[src/rtl/fifo_pkg.sv]
// Shared types and defaults for the FIFO reader.
// State encoding and default word/counter widths.
package fifo_pkg;
  localparam int FIFO_W = 8;
  localparam int CNT_W  = 16;

  typedef enum logic [1:0] {
    IDLE,
    RUN,
    DRAIN
  } state_e;
endpackage

[src/rtl/fifo_reader_skid.sv]
// Two-entry in-order output buffer.
// Slot 0 is always the oldest word.
module fifo_reader_skid
  import fifo_pkg::*;
#(
  parameter int W = FIFO_W
) (
  input  logic         clk,
  input  logic         rstN,
  input  logic         i_push,
  input  logic         i_pop,
  input  logic [W-1:0] i_data,
  output logic [W-1:0] o_data,
  output logic [1:0]   o_occ
);

  logic [W-1:0] r_slot0;
  logic [W-1:0] r_slot1;
  logic [1:0]   r_occ;

  // Shift/fill slots on push and pop; a simultaneous push+pop keeps occupancy.
  always_ff @(posedge clk or negedge rstN) begin
    if (!rstN) begin
      r_slot0 <= '0;
      r_slot1 <= '0;
      r_occ   <= 2'd0;
    end else begin
      case ({i_push, i_pop})
        2'b10: begin
          if (r_occ == 2'd0) r_slot0 <= i_data;
          else               r_slot1 <= i_data;
          r_occ <= r_occ + 2'd1;
        end
        2'b01: begin
          r_slot0 <= r_slot1;
          r_occ   <= r_occ - 2'd1;
        end
        2'b11: begin
          if (r_occ == 2'd2) begin
            r_slot0 <= r_slot1;
            r_slot1 <= i_data;
          end else begin
            r_slot0 <= i_data;
          end
        end
        default: ;
      endcase
    end
  end

  assign o_data = r_slot0;
  assign o_occ  = r_occ;

endmodule

[src/rtl/fifo_reader.sv]
// Reads a 1-cycle-latency FIFO and presents
// words on a valid/ready stream with a counter.
module fifo_reader
  import fifo_pkg::*;
#(
  parameter int FIFO_WIDTH = FIFO_W,
  parameter int CNT_WIDTH  = CNT_W
) (
  input  logic                  clk,
  input  logic                  rstN,
  input  logic                  enable,
  input  logic                  fifo_empty,
  input  logic [FIFO_WIDTH-1:0] fifo_data,
  output logic                  fifo_rd_en,
  output logic                  m_valid,
  input  logic                  m_ready,
  output logic [FIFO_WIDTH-1:0] m_data,
  output logic [CNT_WIDTH-1:0]  rd_count,
  output logic                  busy
);

  state_e                 r_state;
  state_e                 w_next;
  logic                   r_in_flight;
  logic [CNT_WIDTH-1:0]   r_rd_count;
  logic [1:0]             w_occ;
  logic                   w_pop;
  logic [2:0]             w_load;
  logic                   w_room;
  logic                   w_empty_all;

  assign m_valid = (w_occ != 2'd0);
  assign w_pop   = m_valid & m_ready;

  // A word leaving on this edge frees its slot for a read issued now,
  // which keeps one word per cycle in steady state.
  assign w_load = {1'b0, w_occ} + {2'b00, r_in_flight}
                - {2'b00, w_pop};
  assign w_room = (w_load < 3'd2);

  assign fifo_rd_en = enable & ~fifo_empty & w_room
                    & (r_state == RUN);

  assign w_empty_all = ~r_in_flight & (w_occ == 2'd0);
  assign busy        = (r_state != IDLE);
  assign rd_count    = r_rd_count;

  // Track the outstanding read and count completed handshakes.
  always_ff @(posedge clk or negedge rstN) begin
    if (!rstN) begin
      r_state     <= IDLE;
      r_in_flight <= 1'b0;
      r_rd_count  <= '0;
    end else begin
      r_state     <= w_next;
      r_in_flight <= fifo_rd_en;
      if (w_pop) r_rd_count <= r_rd_count + 1'b1;
    end
  end

  // Next-state logic: reads only in RUN, DRAIN empties what is left.
  always_comb begin
    w_next = r_state;
    unique case (r_state)
      IDLE: begin
        if (enable) w_next = RUN;
      end
      RUN: begin
        if (!enable) w_next = w_empty_all ? IDLE : DRAIN;
      end
      DRAIN: begin
        if (enable)           w_next = RUN;
        else if (w_empty_all) w_next = IDLE;
      end
      default: w_next = IDLE;
    endcase
  end

  fifo_reader_skid #(
    .W(FIFO_WIDTH)
  ) u_skid (
    .clk    (clk),
    .rstN   (rstN),
    .i_push (r_in_flight),
    .i_pop  (w_pop),
    .i_data (fifo_data),
    .o_data (m_data),
    .o_occ  (w_occ)
  );

endmodule

[config.mk]
export PLATFORM = ihp-sg13g2
export DESIGN_NAME = fifo_reader
export DESIGN_NICKNAME = d
export VERILOG_FILES = /design/src/rtl/fifo_pkg.sv /design/src/rtl/fifo_reader_skid.sv /design/src/rtl/fifo_reader.sv
export SDC_FILE = /design/constraint.sdc
export NUM_CORES = 1
export LEC_CHECK = 0
export BUFFER_PORTS_ARGS = -buffer_cell sg13g2_buf_2
export CORE_AREA = 18 18 95 135
export CTS_CLUSTER_DIAMETER = 50
export DETAILED_ROUTE_END_ITERATION = 10
export DIE_AREA = 0 0 113 153
export PLACE_DENSITY = 0.58
export SLEW_MARGIN = 20
export SYNTH_ARGS = -nofsm -noshare
export SYNTH_HDL_FRONTEND = slang
export SYNTH_SLANG_ARGS = --single-unit
[constraint.sdc]
create_clock -name clk -period 2.9 [get_ports clk]
set_input_delay 0.435 -clock clk [delete_from_list [all_inputs] [get_ports clk]]
set_output_delay 0.435 -clock clk [all_outputs]
set_load 0.05 [all_outputs]
==> results of run 1 <==
final cells by class:
cell class / instances / share of cell area, %
flip-flops and latches: 37 / 52.4
multi-input cells: 81 / 30.9
clock buffers: 9 / 3.78
clock inverters: 3 / 0.472
repair buffers: 45 / 11.5
inverters: 6 / 0.944
flip-flops by register name, indices dropped and copies added, names as in the netlist:
name,count
rd_count,16
u_skid.o_data,8
u_skid.r_slot1,8
r_state,2
u_skid.o_occ,2
r_in_flight,1
metrics by stage:
stage	hold slack (ns)	std cells	setup slack [ns]	total power, W
2_1_floorplan	0.268	128	1.10	0.00111
4_1_cts	0.292	181	1.27	0.00144
3_5_place_dp	0.280	169	1.27	0.00121
5_1_grt	0.310	181	1.18	0.00149
6_report	0.290	181	1.28	0.00143
3_3_place_gp	0.269	169	1.34	0.00120
cells in the mapped netlist, drive strengths merged:
library cell | instances | area (um^2)
dfrbpq | 37 | 1810
mux2 | 24 | 435
xnor2 | 14 | 203
a21oi | 6 | 59.9
inv | 6 | 32.7
nand2 | 6 | 43.5
nand4 | 6 | 65.3
nand3 | 5 | 45.4
buf | 4 | 54.4
nor2 | 3 | 21.8
o21ai | 3 | 27.2
xor2 | 3 | 43.5
and2 | 2 | 18.1
nand2b | 2 | 18.1
nor3 | 2 | 25.4
a221oi | 1 | 14.5
and3 | 1 | 12.7
and4 | 1 | 14.5
nor4 | 1 | 10.9
or2 | 1 | 9.07
cells by family after synthesis:
logic type | Yosys count | share of synthesized area (%)
AO/OA/AOI/OAI | 10 | 3.42
flip-flops | 37 | 61.1
multiplexers | 24 | 14.7
XOR/XNOR | 17 | 8.31
AND/OR/NAND/NOR | 30 | 9.60
buffers and inverters | 10 | 2.93
worst max-delay path, cell delays in order:
cell and delay, ns:
buf_2 0.08, inv_1 0.08, o21ai_1 0.11, a21oi_1 0.10
nor4_1 0.18, buf_2 0.20
metal layers:
metal   wire length, um  vias up  global-route usage (%)  share of wire (%)
Metal1                -      580                       -                  -
Metal5               18        -                       0               0.37
Metal4               23        2                       0               0.47
Metal2             2790      471                    11.2                 57
Metal3             2090        7                    6.45                 42
power breakdown:
group / total (W) / internal (W) / switching, W
Clock: 0.000232 / 0.000117 / 0.000115
Combinational: 0.000293 / 0.000111 / 0.000182
Sequential: 0.000902 / 0.000849 / 0.0000531
Total: 0.00143 / 0.00108 / 0.000350
final timing paths:
check	start	end	slack, ns	depth (start not counted)
worst max-delay path	m_ready	fifo_rd_en	1.28	6
worst min-delay path	rd_count[15]	rd_count[15]	0.29	1
worst max register to register	u_skid.o_occ[0]	u_skid.o_data[2]	1.54	4
worst min register to register	rd_count[15]	rd_count[15]	0.29	1
max in group asynchronous	rstN	rd_count[3]	2.16	2
min in group asynchronous	rstN	u_skid.r_slot1[1]	0.44	1
==> key figures, run 1 <==
Outcome
  • Status: completed

Power and ir drop
  • Pwr Density: 413 mW/mm^2
  • Max VDD drop: 2020 uV
  • Leak: 338 nW

Setup path
  • CP startpoint kind: input port
  • Arr. time, crit path: 1.18 ns
  • Crit Path Max Fanout: 5
  • Crit Path Category: in -> out
  • CP required: 2.47 ns
  • Critical Path End Type: output port

Die
  • Die Y: 153 um
  • # rows: 30
  • Die area: 0.0173 mm^2
  • Initial core utilization: 34.3%
  • # Taps: 0
  • Die Wd: 113 um
  • Core box area: 0.00865 mm^2
  • I/O pin cnt: 40

Global route
  • GR Util All Layers: 4.29%
  • Initial antenna violation count: 0
  • Global-route wire length before repair: 7.70 mm
  • Vias in the first global route: 1146
  • Congestion Overflow GR: 0
  • Largest net degree at the start of global routing: 9

Timing
  • Worst clock skew: 0.00440 ns
  • Max-fanout violation count: 0
  • Tcrit/Tclk final: 55.8%
  • Setup TNS: 0 ns
  • Minimum clock period: 1.62 ns
  • Hold Vio Cnt, Final: 0
  • Worst slew margin: 76.0%
  • Peak Freq: 618 MHz
  • Max Slew Vio Count: 0
  • Endpoints failing setup: 0
  • Worst Tran Pin Value: 0.602 ns
  • RSZ-0062 raised after global routing: false

Clocking
  • Skew-Pair Late Insertion Delay: 0.22 ns
  • Cts repair resizes: 0
  • H-tree lvl count: 3
  • Post-CTS Setup Inserts: 0
  • Max Buffers Root-to-Sink: 2
  • Clock sinks: 37
  • Clk root buf: buf_4
  • TritonCTS clock tree: done
  • TritonCTS buffer count: 9
  • Clock slew at reported path FFs: 0.04 ns
  • CTS Hold Bufs: 0

Job
  • Max_cap viols: 0

Synth
  • Synth unique cells: 25
  • Synth Warn #: 1
  • Register area share after synthesis: 61.1%
  • Syn Inst Count: 128
  • Number of synthesized register bits: 37
  • Syn avg cell area: 23.2 um^2
  • Mapped cell area: 0.00297 mm^2
  • Mapped Nets: 141

Drt
  • Vias per cell: 5.86
  • WL final: 4.92 mm
  • Number of routed nets with antenna violations: 0
  • 1st-pass router iterations: 4
  • Via Count: 1060
  • DRC viols: 0
  • Initial drt markers: 20
  • Routed len/inst: 27.2 um

Final layout
  • Area taken by multi-input logic gates: 0.00107 mm^2
  • Diodes inserted: 0
  • Final Core Density: 40.0%
  • Final Net Count: 193
  • Most frequent cells in the layout: 39 x buf_2, 37 x dfrbpq_1, 24 x mux2_1
  • Layout area overhead: 16.5%
  • Fin area: 0.00346 mm^2
  • Fillers: 557
  • Register Area: 0.00181 mm^2
  • Leading cell type in the layout, fill and taps excluded: buf_2
  • Layout cell share with drive strength beyond 1: 27.6%

Worst hold path
  • Worst Hold Class: reg -> reg

Placed design
  • Placer Congestion: 0.481
  • Hpwl dp: 3.77 mm
  • I/O Buffers: 39
  • Post-DP Area: 0.00331 mm^2
(Power assumes the default switching activity.)
==> inputs of run 2 (changes only) <==
clock period = 1.6 ns   (was 2.9 ns; I/O delays follow)
==> key figures, run 2 (synthesis results as in run 1) <==
Die
  • Initial core utilization: 34.3% (unchanged)
  • # Taps: 0 (unchanged)
  • Die area: 0.0173 mm^2 (unchanged)
  • Core box area: 0.00865 mm^2 (unchanged)
  • I/O pin cnt: 40 (unchanged)
  • # rows: 30 (unchanged)
  • Die Y: 153 um (unchanged)
  • Die Wd: 113 um (unchanged)

Clocking
  • TritonCTS buffer count: 9 (unchanged)
  • Clk root buf: buf_4 (unchanged)
  • TritonCTS clock tree: done (unchanged)
  • Skew-Pair Late Insertion Delay: 0.22 ns (about the same)
  • Max Buffers Root-to-Sink: 2 (unchanged)
  • H-tree lvl count: 3 (unchanged)
  • Clock slew at reported path FFs: 0.04 ns (about the same)
  • CTS Hold Bufs: 0 (unchanged)
  • Post-CTS Setup Inserts: 0 (unchanged)
  • Clock sinks: 37 (unchanged)
  • Cts repair resizes: 0 (unchanged)

Setup path
  • Slowest CP cell: o21ai_1 (was buf_2)
  • Critical Path End Type: register (was output port)
  • CP required: 1.70 ns (was 2.47 ns)
  • Arr. time, crit path: 1.46 ns (was 1.18 ns)
  • Crit Path Category: reg -> reg (was in -> out)
  • Largest delay share family, worst path: compound AO/OA/AOI/OAI gates (was buffers and inverters)
  • Max stage delay on crit path: 0.49 ns (was 0.20 ns)
  • Buf/Inv on CP: 1 (was 3)
  • CP startpoint kind: register (was input port)
  • CP Launch Point: u_skid.o_occ[0] (was m_ready)
  • Sequence of cells on the critical path: nor2_1 > inv_1 > o21ai_1 > mux2_1 (was buf_2 > inv_1 > o21ai_1 > a21oi_1 > nor4_1 > buf_2)
  • RR Startpoint: u_skid.o_occ[0] (unchanged)
  • Crit Path Max Fanout: 8 (was 5)

Timing
  • Max Slew Vio Count: 0 (unchanged)
  • Tcrit/Tclk final: 84.9%
  • Final Hold Slack: 0.148 ns (was 0.290 ns)
  • Worst clock skew: 0.00480 ns (was 0.00440 ns)
  • Setup TNS: 0 ns (unchanged)
  • RSZ-0062 raised after global routing: false (unchanged)
  • Worst Tran Pin Value: 0.596 ns (was 0.602 ns)
  • Minimum clock period: 1.36 ns
  • Peak Freq: 736 MHz
  • Worst slew margin: 76.2% (was 76.0%)
  • Hold Vio Cnt, Final: 0 (unchanged)
  • Max-fanout violation count: 0 (unchanged)
  • Endpoints failing setup: 0 (unchanged)

Global route
  • Congestion Overflow GR: 0 (unchanged)
  • Vias in the first global route: 1202 (was 1146)
  • Global-route wire length before repair: 7.93 mm (was 7.70 mm)
  • Initial antenna violation count: 0 (unchanged)
  • Largest net degree at the start of global routing: 9 (unchanged)
  • GR Util All Layers: 4.30% (was 4.29%)

Final layout
  • Most frequent cells in the layout: 39 x buf_2, 37 x dfrbpq_1, 24 x mux2_1 (unchanged)
  • Fin area: 0.00346 mm^2 (unchanged)
  • Final Net Count: 193 (unchanged)
  • Layout area overhead: 16.5% (unchanged)
  • Number of flip-flops in the largest register: 16 (unchanged)
  • Diodes inserted: 0 (unchanged)
  • Leading cell type in the layout, fill and taps excluded: buf_2 (unchanged)
  • Layout cell share with drive strength beyond 1: 27.6% (unchanged)

Worst hold path
  • Worst Hold Class: in -> reg (was reg -> reg)
  • Min-delay src: enable (was rd_count[15])

Power and ir drop
  • Power Total: 0.00258 W (was 0.00143 W)
  • Pwr Density: 747 mW/mm^2 (was 413 mW/mm^2)
  • Leak: 342 nW (was 338 nW)
  • Max VDD drop: 2460 uV (was 2020 uV)

Placed design
  • Placer Congestion: 0.482 (was 0.481)
  • I/O Buffers: 39 (unchanged)
  • Hpwl dp: 3.89 mm (was 3.77 mm)
  • Post-DP Area: 0.00331 mm^2 (unchanged)

Drt
  • Number of routed nets with antenna violations: 0 (unchanged)
  • Via Count: 1073 (was 1060)
  • WL final: 5.03 mm (was 4.92 mm)
  • DRC viols: 0 (unchanged)
  • Vias per cell: 5.93 (was 5.86)
  • Routed len/inst: 27.8 um (was 27.2 um)
  • Initial drt markers: 53 (was 20)
  • 1st-pass router iterations: 4 (unchanged)

Job
  • Max_cap viols: 0 (unchanged)

Outcome
  • Status: completed (unchanged)
==> run 2: cell counts in the layout (fill, tap and decap cells not counted) <==
No cell type changed its count.
==> run 2: report_power, final <==
| part | internal, W | switching (W) | total (W) |
|---|---|---|---|
| clock | 0.000211 | 0.000204 | 0.000416 |
| combinational | 0.000201 | 0.000327 | 0.000528 |
| sequential | 0.00154 | 0.000102 | 0.00164 |
==> run 2: cell type report <==
class                      count  area [um^2]
clock buffer                   9          131
clock inverter                 3         16.3
fill                         536         5200
inverter                       6         32.7
multi-input combinational     81         1070
sequential                    37         1810
timing repair buffer          45          397
==> run 2: metrics by stage <==
| stage | instances | utilization (%) | setup slack (ns) |
|---|---|---|---|
| final | 181 | 40.0 | 0.242 |
| after global routing | 181 | 40.0 | 0.136 |
| after CTS | 181 | 40.0 | 0.237 |
| after detailed placement | 169 | 38.3 | 0.250 |
| after global placement | 169 | 38.3 | 0.312 |
| after floorplan | 128 | - | 0.0931 |
==> run 2: path summary, 6_finish.rpt <==
path,end,slack [ns],depth (start not counted)
worst max-delay path,u_skid.o_data[3],0.24,4
worst min-delay path,r_state[1],0.15,2
worst max register to register,u_skid.o_data[3],0.24,4
max in group asynchronous,rd_count[13],0.94,3
min in group asynchronous,u_skid.r_slot1[3],0.23,1
worst min register to register,rd_count[15],0.29,1
==> run 2: layer usage <==
| layer | track usage [%] | up-vias | wire [um] |
|---|---|---|---|
| Metal1 | - | 581 | - |
| Metal5 | 0 | - | 0 |
| Metal2 | 11.4 | 492 | 2910 |
| Metal3 | 6.35 | 0 | 2120 |
| Metal4 | 0 | 0 | 0 |
